[src/rtl/gray_conv_arbiter.sv]
// Round-robin arbiter sharing one binary-to-Gray result register between NREQ requesters.
// Optional GRAY_CONV_PARITY_EN adds a registered gray_par output (XOR-reduction of gray_out).

module gray_conv_lane #(
  parameter int WIDTH = 4
) (
  input  logic [WIDTH-1:0] bin,
  output logic [WIDTH-1:0] gray
);
  assign gray = bin ^ (bin >> 1);
endmodule

module gray_conv_arbiter #(
  parameter int WIDTH = 4,
  parameter int NREQ  = 4
) (
  input  logic                    clk,
  input  logic                    rst_n,
  input  logic [NREQ-1:0]         req,
  input  logic [NREQ*WIDTH-1:0]   din,
  output logic [NREQ-1:0]         gnt,
  output logic                    out_valid,
  input  logic                    out_ready,
  output logic [WIDTH-1:0]        gray_out,
  output logic [$clog2(NREQ)-1:0] out_id,
`ifdef GRAY_CONV_PARITY_EN
  output logic                    gray_par,
`endif
  output logic                    busy
);
  localparam int IDW = $clog2(NREQ);

  typedef enum logic {IDLE, HOLD} state_t;

  state_t                      state, state_d;
  logic [IDW-1:0]              ptr, ptr_nxt;
  logic [IDW-1:0]              win_idx;
  logic                        win_vld;
  logic                        accept;
  logic [NREQ-1:0][WIDTH-1:0]  gray_lane;

  // every requester gets its own converter; the winner's result is muxed into the register
  for (genvar i = 0; i < NREQ; i++) begin : g_lane
    gray_conv_lane #(.WIDTH(WIDTH)) u_lane (
      .bin  (din[i*WIDTH +: WIDTH]),
      .gray (gray_lane[i])
    );
  end

  // rotating priority: first set req bit at or after ptr wins
  always_comb begin
    logic [IDW-1:0] cand;
    win_vld = 1'b0;
    win_idx = '0;
    cand    = '0;
    for (int k = 0; k < NREQ; k++) begin
      cand = IDW'((int'(ptr) + k) % NREQ);
      if (!win_vld && req[cand]) begin
        win_vld = 1'b1;
        win_idx = cand;
      end
    end
  end

  assign ptr_nxt = (win_idx == IDW'(NREQ-1)) ? '0 : win_idx + 1'b1;

  always_comb begin
    accept  = rst_n && win_vld && (state == IDLE || out_ready);
    state_d = state;
    gnt     = '0;
    if (accept) gnt = NREQ'(1) << win_idx;
    case (state)
      IDLE:    if (accept) state_d = HOLD;
      HOLD:    if (out_ready && !accept) state_d = IDLE;
      default: state_d = IDLE;
    endcase
  end

  always_ff @(posedge clk or negedge rst_n) begin
    if (!rst_n) begin
      state    <= IDLE;
      ptr      <= '0;
      gray_out <= '0;
      out_id   <= '0;
`ifdef GRAY_CONV_PARITY_EN
      gray_par <= 1'b0;
`endif
    end else begin
      state <= state_d;
      if (accept) begin
        ptr      <= ptr_nxt;
        gray_out <= gray_lane[win_idx];
        out_id   <= win_idx;
`ifdef GRAY_CONV_PARITY_EN
        gray_par <= ^gray_lane[win_idx];
`endif
      end
    end
  end

  assign out_valid = (state == HOLD);
  assign busy      = (state == HOLD);

endmodule

[config.mk]
export PLATFORM = asap7
export DESIGN_NAME = gray_conv_arbiter
export DESIGN_NICKNAME = d
export VERILOG_FILES = /design/src/rtl/gray_conv_arbiter.sv
export SDC_FILE = /design/constraint.sdc
export NUM_CORES = 1
export LEC_CHECK = 0
export ABC_AREA = 0
export BUFFER_PORTS_ARGS = -buffer_cell BUFx4_ASAP7_75t_R
export CAP_MARGIN = 20
export CORE_MARGIN = 1
export CORE_UTILIZATION = 50
export CORNER = BC
export CTS_CLUSTER_DIAMETER = 50
export DETAILED_ROUTE_END_ITERATION = 7
export HOLD_SLACK_MARGIN = 12.0
export PLACE_DENSITY_LB_ADDON = 0.25
export SYNTH_ARGS = -nofsm -noshare
export SYNTH_HDL_FRONTEND = slang
export SYNTH_SLANG_ARGS = --single-unit
[constraint.sdc]
# times in ps, capacitances in fF
create_clock -name clk -period 250 [get_ports clk]
set_clock_uncertainty 15 [all_clocks]
set_input_delay 50 -clock clk [delete_from_list [all_inputs] [get_ports clk]]
set_output_delay 50 -clock clk [all_outputs]
set_load 0.5 [all_outputs]
==> flow_summary_export.csv, run 1 <==
group,metric,value,unit
status,status,"complete, but fails checks",
status,violations,"negative setup slack",
die,io_pins,35,
die,fp.dieArea,49.6,sq um
timing,slew_violations,0,
logic_synthesis,synth_area_per_cell,0.133,sq um
pwr,pwr-share-clk,9.4,%
logic_synthesis,yosysTopAreaCell,"DFFASRHQNx1",
clocking,h-tree-depth,1,
routing,drcViolationCount,0,
logic_synthesis,postSynthCellCount,96,
worst_setup_path,crit_family,"compound AO/OA/AOI/OAI gates",
timing,hold_viol,0,
die,start_util,52.7,%
die,core-area,24.1,sq um
timing,clock.fmax,3950,MHz
global_route,grt_usage,7.58,%
logic_synthesis,yosysMostFrequentCell,"INVx1",
pwr,power,0.430,mW
routing,vias,1093,
logic_synthesis,ys_warn_count,1,
logic_synthesis,synthTopCellsByArea,"DFFASRHQNx1 (27%), XNOR2x2 (8.8%), XOR2x2 (7.6%), OA22x2 (6.9%), NAND2x1 (6.2%)",
worst_setup_path,worstPathArrival,188,ps
timing,fin_setup_tns,-7.99,ps
logic_synthesis,synth_ff_type,"DFFASRHQNx1",
layout,final_cells,193,
die,die_x,7.05,um
pwr,cellPowerDensity,22200,nW/um^2
layout,nNetsFinal,181,
worst_setup_path,crit_chain,"OA21x2 > OA211x2 > AO21x2 > BUFx3 > AND3x1 > BUFx4f",
logic_synthesis,synth-adder-area-share,0,%
worst_setup_path,crit_required,185,ps
layout,areaGrowthSynthToFinish,52.2,%
pwr,switching_power,0.146,mW
timing,fin_hold_ws,15.0,ps
clocking,cts_sinks,9,
placed_design,placed_area,18.2,sq um
worst_setup_path,criticalPathCategory,"reg -> out",
placed_design,place_congestion,0.500,
routing,first_pass_iters,3,
routing,routed_wl,298,um
logic_synthesis,synthTopCellsByCount,"INVx1 (15), DFFASRHQNx1 (9), NAND2x1 (9)",
global_route,grt_pass1_wl,480,um
logic_synthesis,synth-seq-cells,9,
logic_synthesis,synth-xor-area-share,16.4,%
routing,drt_iter0_markers,46,
placed_design,pre_cts_ws,2.64,ps
worst_setup_path,cp_max_fo,3,
pwr,combPwrFrac,66.9,%
run,drv_cap,0,
placed_design,hpwlAfterDp,239,um
timing,setup_violations,3,
layout,drive_above_1_share,61.1,%
pwr,irDropWorstVdd,0.00915,V
pwr,power_leakage,11.8,nW
logic_synthesis,yosysSeqAreaShare,26.8,%
pwr,sequentialPowerShare,23.7,%
worst_setup_path,cp_slowest_stage_delay,50,ps
routing,wl_per_cell,1.54,um
placed_design,numPlacedInstances,181,
die,num_rows,18,
logic_synthesis,synthArstFlopShare,100,%
timing,worst_slack,-3.35,ps
placed_design,port_buffers,34,
global_route,grt_max_degree,11,
timing,worst_pin_slew,47.0,ps
clocking,path_clk_slew,13,ps
worst_setup_path,start_kind,"register",
layout,n_antenna_cell,0,
clocking,cts_tree,"done",
timing,fin_crit_sh,101,%
timing,rsz0062_at_grt,"true",
layout,final_util,80.3,%
timing,fin_crit,253,ps
clocking,cts_buffer_depth,2,
logic_synthesis,synth_top_area_share,26.8,%
clocking,cts-root-buf,"BUFx2",
logic_synthesis,synth_compound_area_share,31.5,%
global_route,overflow,0,
pwr,p_int,0.284,mW
die,die_h,7.05,um
logic_synthesis,netlist_area,12.7,sq um
pwr,p_sw_share,34.0,%
hold_path,hold_class,"in -> async",
timing,max-slew-margin-rel,85.3,%
global_route,grt_pass1_vias,1117,
worst_setup_path,critPathCaptureType,"output pin",
logic_synthesis,synth_cell_types,27,
worst_setup_path,cp.buffers_inverters,2,
clocking,clock_latency,29,ps
worst_setup_path,crit_slowest_cell,"DFFASRHQNx1",
routing,detail-route-antenna-nets,0,
routing,viasPerCell,5.66,
logic_synthesis,synth_comb_area_leader,"compound AO/OA/AOI/OAI gates",
layout,fin_area,19.4,sq um
clocking,cts_buffers,3,
logic_synthesis,synth-simple-area-share,17.2,%
==> sequential cells by signal, indices dropped and copies added, names as in the netlist <==
name,count
out_id,2
ptr,2
busy,1
gray_out,4
==> power groups by stage <==
stage | registers [mW] | clock network (mW) | logic (mW)
final | 0.102 | 0.0407 | 0.288
after global routing | 0.103 | 0.0428 | 0.299
after CTS | 0.102 | 0.0409 | 0.273
after detailed placement | 0.102 | 0 | 0.255
after global placement | 0.102 | 0 | 0.252
after floorplan | 0.101 | 0 | 0.171
==> cell type report <==
cell class	instances	area, sq um
multi-input cells	68	8.40
repair buffers	52	5.16
fillers	127	4.77
flip-flops and latches	9	3.41
well taps	36	1.05
inverters	15	0.671
tie cells	9	0.394
clock buffers	4	0.292
==> kinds of logic after synthesis <==
kind of cell,count (synthesis)
AOI/OAI and AO/OA,31
xor gates and xnor gates,13
DFF,9
and+or+nand+nor,24
buffers and inverters,18
other,1
==> cells in the final DEF, fill, tap and decap left out, types with 3 or more instances in the layout <==
| cell | count |
|---|---|
| OA211x2 | 5 |
| AO21x1 | 4 |
| NOR2x1 | 3 |
| BUFx3 | 16 |
| OA22x2 | 6 |
| INVx1 | 14 |
| BUFx2 | 5 |
| NAND2x1 | 9 |
| OA21x2 | 4 |
| TIEHIx1 | 9 |
| XNOR2x2 | 7 |
| DFFASRHQNx1 | 9 |
| XOR2x2 | 6 |
| BUFx4 | 31 |
| OA222x2 | 3 |
==> per-layer routing <==
metal,routed length [um],global-route usage (%),vias up
M1,-,-,444
M2,89,13.2,556
M3,166,17.7,71
M4,25,3.42,22
M5,16,2.30,0
M6,0,0,0
M7,0,0,-
==> repair_timing <==
item | 4_1_cts | 5_1_grt
endpoints found under the hold margin | 9 | 0
endpoints found under the setup margin | 2 | 4
setup buffers | 3 | 4
pin swaps | 6 | 1
hold buffers | 1 | 0
resized for setup | 7 | 0
==> final timing paths <==
check	startpoint	to	slack (ps)	cells after the start
max in group asynchronous	rst_n	gray_out[1]$_DFFE_PN0P_	192	2
hold reg to reg	out_id[1]$_DFFE_PN0P_	out_id[1]$_DFFE_PN0P_	35	2
hold / removal	rst_n	busy$_DFF_PN0_	15	2
setup / recovery	ptr[1]$_DFFE_PN0P_	gnt[3]	-3	6
setup reg to reg	ptr[1]$_DFFE_PN0P_	gray_out[2]$_DFFE_PN0P_	40	7
min in group clk	out_ready	busy$_DFF_PN0_	29	3
Note: power is estimated with default switching activity, not from simulation.
==> inputs of run 2 (changes only) <==
--- a/config.mk
+++ b/config.mk
@@ -15,6 +15,7 @@
 export DETAILED_ROUTE_END_ITERATION = 7
 export HOLD_SLACK_MARGIN = 12.0
 export PLACE_DENSITY_LB_ADDON = 0.25
+export RECOVER_POWER = 25
 export SYNTH_ARGS = -nofsm -noshare
 export SYNTH_HDL_FRONTEND = slang
 export SYNTH_SLANG_ARGS = --single-unit
==> flow_summary_export.csv, run 2 (synthesis gave the netlist of run 1 again) <==
group,metric,value,unit
worst_setup_path,r2r_end,"gray_out[2]$_DFFE_PN0P_",
die,fp.dieArea,49.6,sq um
worst_setup_path,ff2ff_path_depth,7,
global_route,m2_usage,13.2,%
routing,route.m4.wl,25,um
global_route,grt_max_degree,11,
worst_setup_path,ff2ff_setup_slack,40,ps
layout,drive_above_1_share,61.1,%
layout,largest_register_ffs,4,
worst_setup_path,criticalPathCategory,"reg -> out",
worst_setup_path,start_kind,"register",
layout,final_common_cell,"BUFx4",
layout,n_antenna_cell,0,
placed_design,place_congestion,0.500,
timing,fin_crit,253,ps
routing,viasPerCell,5.66,
status,status,"complete, but fails checks",
global_route,grt_usage,7.58,%
routing,routed_wl,298,um
timing,slew_violations,0,
global_route,m3_usage,17.7,%
routing,vias,1093,
placed_design,numPlacedInstances,181,
pwr,irDropWorstVdd,0.00915,V
worst_setup_path,critPathCaptureType,"output pin",
pwr,cellPowerDensity,22200,nW/um^2
global_route,overflow,0,
timing,fin_crit_sh,101,%
timing,setup_violations,3,
timing,fin_hold_ws,15.2,ps
clocking,cts-root-buf,"BUFx2",
worst_setup_path,crit_required,185,ps
status,violations,"negative setup slack",
die,start_util,52.7,%
global_route,grt_util_m4,3.42,%
global_route,grt_pass1_wl,480,um
worst_setup_path,cp_max_fo,3,
routing,wl_per_cell,1.54,um
layout,areaGrowthSynthToFinish,52.0,%
clocking,h-tree-depth,1,
routing,drcViolationCount,0,
routing,drt_iter0_markers,46,
clocking,cts_buffer_depth,2,
worst_setup_path,timing.rr.start,"ptr[1]$_DFFE_PN0P_",
worst_setup_path,worstPathArrival,188,ps
clocking,cts_buffers,3,
global_route,grt_busiest_layer,"M3",
layout,regMostFlops,"gray_out",
die,num_rows,18,
hold_path,hold_class,"in -> async",
timing,clock.fmax,3950,MHz
timing,fin_setup_tns,-7.99,ps
routing,m2_length,89,um
layout,final_cell_mix,"BUFx4 (30), BUFx3 (16), INVx1 (14)",
layout,reg_top3,"gray_out: 4 flops, out_id: 2 flops, ptr: 2 flops",
die,die_h,7.05,um
timing,max-slew-margin-rel,85.3,%
die,core-area,24.1,sq um
pwr,power_leakage,11.7,nW
clocking,cts_tree,"done",
layout,final_cells,193,
routing,first_pass_iters,3,
die,io_pins,35,
clocking,clock_latency,29,ps
routing,wl_m3,166,um
layout,fin_area,19.3,sq um
timing,worst_pin_slew,47.0,ps
run,drv_cap,0,
routing,detail-route-antenna-nets,0,
placed_design,port_buffers,34,
timing,hold_viol,0,
global_route,grt_pass1_vias,1117,
layout,nNetsFinal,181,
placed_design,hpwlAfterDp,239,um
placed_design,placed_area,18.2,sq um
die,die_x,7.05,um
clocking,cts_sinks,9,
timing,worst_slack,-3.36,ps
timing,rsz0062_at_grt,"true",
clocking,path_clk_slew,13,ps
run 2: final cells by class:
| cell class | count | area, sq um |
|---|---|---|
| sequential | 9 | 3.41 |
| inverter | 15 | 0.671 |
| tie | 9 | 0.394 |
| clock buffer | 4 | 0.292 |
| tap | 36 | 1.05 |
| timing repair buffer | 52 | 5.13 |
| fill | 127 | 4.80 |
| multi-input combinational | 68 | 8.40 |
run 2: repair_timing:
action / 4_1_cts / 5_1_grt
gates resized for setup: 7 / 0
hold endpoints to repair: 9 / 0
setup buffers: 3 / 4
endpoints found under the setup margin: 2 / 4
pin swaps: 6 / 1
hold buffers: 1 / 0
run 2: worst max path at each step:
stage / start / endpoint / slack [ps] / depth (start not counted)
detailed placement: req[3] / gnt[1] / 3 / 7
global placement: req[3] / gnt[1] / 3 / 7
CTS: ptr[1]$_DFFE_PN0P_ / gnt[0] / -2 / 6
floorplan: req[1] / gnt[1] / 27 / 6
global route: ptr[1]$_DFFE_PN0P_ / gnt[0] / -7 / 6
finish: ptr[1]$_DFFE_PN0P_ / gnt[3] / -3 / 6
run 2: power breakdown:
group	internal [mW]	leakage (nW)	total (mW)	switching [mW]
sequential	0.0882	1.10	0.102	0.0136
combinational	0.174	10.5	0.288	0.113
clock	0.0211	0.174	0.0407	0.0195
total	0.284	11.7	0.430	0.146
run 2: per-layer routing:
layer | vias to the layer above | share of wire [%]
M7 | - | 0
M6 | 0 | 0
M5 | 0 | 5.4
M4 | 22 | 8.4
M3 | 71 | 56
M2 | 556 | 30
M1 | 444 | -
run 2: critical path: stages, from the launching register on:
cell and delay [ps]:
DFFASRHQNx1 50, OA21x2 18, OA211x2 26, AO21x2 23, BUFx3 15, AND3x1 13, BUFx4f 13
run 2: through the flow:
stage / setup slack, ps / total power, mW / utilization [%]
after global routing: -7.31 / 0.445 / 80.1
final: -3.36 / 0.430 / 80.1
after floorplan: 27.4 / 0.272 / -
after CTS: -1.64 / 0.415 / 78.8
after detailed placement: 2.64 / 0.358 / 75.4
after global placement: 3.13 / 0.354 / 75.4
==> inputs of run 3 (changes only) <==
--- a/config.mk
+++ b/config.mk
@@ -5,11 +5,12 @@
 export SDC_FILE = /design/constraint.sdc
 export NUM_CORES = 1
 export LEC_CHECK = 0
-export ABC_AREA = 0
+export ABC_AREA = 1
 export BUFFER_PORTS_ARGS = -buffer_cell BUFx4_ASAP7_75t_R
 export CAP_MARGIN = 20
+export CORE_ASPECT_RATIO = 1.1
 export CORE_MARGIN = 1
-export CORE_UTILIZATION = 50
+export CORE_UTILIZATION = 54
 export CORNER = BC
 export CTS_CLUSTER_DIAMETER = 50
 export DETAILED_ROUTE_END_ITERATION = 7
==> flow_summary_export.csv, run 3 <==
group,metric,value,unit
status,violations,"negative setup slack",
layout,final_util,85.0,%
clocking,cts_tree,"done",
pwr,cellPowerDensity,42500,nW/um^2
timing,max-slew-margin-rel,86.1,%
logic_synthesis,synth_ff_type,"DFFASRHQNx1",
routing,vias,1477,
global_route,grt_usage,8.47,%
routing,wl_per_cell,1.48,um
global_route,grt_pass1_wl,666,um
die,num_rows,22,
routing,drcViolationCount,0,
timing,clock.fmax,3170,MHz
timing,rsz0062_at_grt,"true",
global_route,grt_max_degree,11,
pwr,power,1.17,mW
worst_setup_path,crit_slowest_cell,"DFFASRHQNx1",
logic_synthesis,yosysSeqAreaShare,18.8,%
routing,first_pass_iters,2,
timing,fin_crit,316,ps
routing,wl_m3,241,um
timing,worst_pin_slew,44.4,ps
logic_synthesis,synth-seq-cells,9,
logic_synthesis,ys_warn_count,1,
die,die_h,8.08,um
routing,drt_iter0_markers,12,
logic_synthesis,synthTopCellsByArea,"DFFASRHQNx1 (19%), OAI21x1 (14%), NAND2x1 (13%), NOR2x1 (8.7%), XNOR2x2 (6.2%)",
placed_design,hpwlAfterDp,316,um
worst_setup_path,cp_max_fo,6,
clocking,cts-root-buf,"BUFx2",
worst_setup_path,critPathCaptureType,"output pin",
hold_path,hold_class,"in -> reg",
logic_synthesis,synthTopCellsByCount,"NAND2x1 (27), OAI21x1 (22), NOR2x1 (18)",
layout,nNetsFinal,256,
layout,final_common_cell,"BUFx3",
clocking,path_clk_slew,14,ps
logic_synthesis,yosysMostFrequentCell,"NAND2x1",
timing,hold_viol,0,
timing,slew_violations,0,
layout,areaGrowthSynthToFinish,51.8,%
status,status,"complete, but fails checks",
layout,regMostFlops,"gray_out",
logic_synthesis,synth_top_area_share,18.8,%
routing,routed_wl,408,um
routing,viasPerCell,5.35,
die,die_x,7.53,um
timing,fin_hold_ws,16.4,ps
logic_synthesis,netlist_area,18.1,sq um
clocking,cts_buffer_depth,2,
worst_setup_path,cp_slowest_stage_delay,47,ps
routing,detail-route-antenna-nets,0,
logic_synthesis,synth_area_per_cell,0.123,sq um
clocking,cts_sinks,9,
logic_synthesis,synthArstFlopShare,100,%
pwr,power_leakage,17.7,nW
placed_design,port_buffers,34,
clocking,cts_buffers,3,
placed_design,place_congestion,0.476,
routing,route.m4.wl,26,um
layout,reg_top3,"gray_out: 4 flops, out_id: 2 flops, ptr: 2 flops",
layout,n_antenna_cell,0,
timing,setup_violations,9,
worst_setup_path,crit_chain,"BUFx6f > BUFx6f > OAI21x1 > NAND2x2 > NAND2x2 > BUFx6f > OAI21x1 > NAND2x2 > BUFx3 > AND3x1 > BUFx4f",
global_route,grt_pass1_vias,1561,
timing,worst_slack,-65.9,ps
layout,final_cell_mix,"BUFx3 (31), BUFx4 (29), NAND2x1 (25), OAI21x1 (22), NOR2x1 (16)",
logic_synthesis,yosysTopAreaCell,"DFFASRHQNx1",
worst_setup_path,crit_required,185,ps
layout,drive_above_1_share,50.0,%
worst_setup_path,criticalPathCategory,"reg -> out",
run,drv_cap,0,
routing,m2_length,122,um
global_route,overflow,0,
logic_synthesis,postSynthCellCount,148,
logic_synthesis,synth_cell_types,27,
layout,largest_register_ffs,4,
timing,fin_crit_sh,126,%
worst_setup_path,worstPathArrival,251,ps
die,start_util,56.0,%
die,fp.dieArea,60.8,sq um
pwr,irDropWorstVdd,0.0296,V
die,core-area,32.4,sq um
clocking,h-tree-depth,1,
die,io_pins,35,
clocking,clock_latency,29,ps
worst_setup_path,start_kind,"register",
==> run 3: cell types whose count changed after synthesis, moves of 3 or more <==
cell	before	now
OA22x2	6	0
NAND2x2	1	7
AOI21x1	2	7
OAI21x1	2	22
NOR2x1	3	18
OA21x2	4	1
OA222x2	3	0
NAND2x1	9	27
OA211x2	5	0
NAND3x1	0	5
==> run 3: critical path: cells and delay by family, from the launching register on <==
| family | cells | cell delay, ps |
|---|---|---|
| compound gates | 2 | 27 |
| buf+inv | 5 | 80 |
| flops | 1 | 47 |
| simple gates | 4 | 63 |
==> run 3: path summary, 6_finish.rpt <==
| check | startpoint | endpoint | slack (ps) | depth (start not counted) |
|---|---|---|---|---|
| worst min-delay path | out_ready | busy$_DFF_PN0_ | 16 | 2 |
| worst max-delay path | ptr[0]$_DFFE_PN0P_ | gnt[0] | -66 | 11 |
| worst max register to register | ptr[0]$_DFFE_PN0P_ | gray_out[3]$_DFFE_PN0P_ | -7 | 13 |
| worst min register to register | busy$_DFF_PN0_ | busy$_DFF_PN0_ | 27 | 1 |
| min in group asynchronous | rst_n | gray_out[2]$_DFFE_PN0P_ | 17 | 2 |
| max in group asynchronous | rst_n | busy$_DFF_PN0_ | 192 | 2 |
==> run 3: final cells by class <==
| class | instances | area [sq um] |
|---|---|---|
| Fill cell | 143 | 4.86 |
| Sequential cell | 9 | 3.41 |
| Timing Repair Buffer | 75 | 7.65 |
| Tie cell | 9 | 0.394 |
| Multi-Input combinational cell | 114 | 13.4 |
| Clock buffer | 4 | 0.292 |
| Tap cell | 44 | 1.28 |
| Inverter | 21 | 1.11 |
==> run 3: what timing repair did <==
| item | in CTS | in global routing |
|---|---|---|
| setup endpoints to repair | 8 | 9 |
| hold buffers | 1 | 0 |
| endpoints found under the hold margin | 9 | 0 |
| gates cloned | 1 | 0 |
| pin swaps | 13 | 8 |
| setup buffers | 9 | 0 |
| resized for setup | 11 | 8 |
==> run 3: logic make-up after synthesis <==
logic type | share of synthesized area (%)
other | 0.241
flip-flops | 18.8
XOR/XNOR | 12.5
AND/OR/NAND/NOR | 38.3
buffers and inverters | 8.44
AO/OA/AOI/OAI | 21.8
==> run 3: layer usage <==
layer | global-route usage, % | part of all wire (%) | up-vias
M1 | - | - | 620
M2 | 14.8 | 30 | 774
M3 | 20.7 | 59 | 64
M4 | 1.88 | 6.4 | 19
M5 | 2.98 | 4.4 | 0
M6 | 0 | 0 | 0
M7 | 0 | 0 | -
==> run 3: power by group <==
part           total [mW]  switching, mW  internal, mW  leakage (nW)
Sequential          0.108         0.0162        0.0919          1.05
Combinational        1.02          0.535         0.486          16.5
Clock              0.0407         0.0195        0.0212         0.174
==> run 3: stage by stage <==
stage	setup TNS, ps	std cells	cell area [sq um]	worst slack [ps]
2_1_floorplan	-85.3	156	18.5	-26.2
3_3_place_gp	-148	261	25.5	-28.0
5_1_grt	-343	276	27.5	-73.5
6_report	-280	276	27.5	-65.9
3_5_place_dp	-177	261	25.5	-31.7
4_1_cts	-262	276	27.3	-60.3
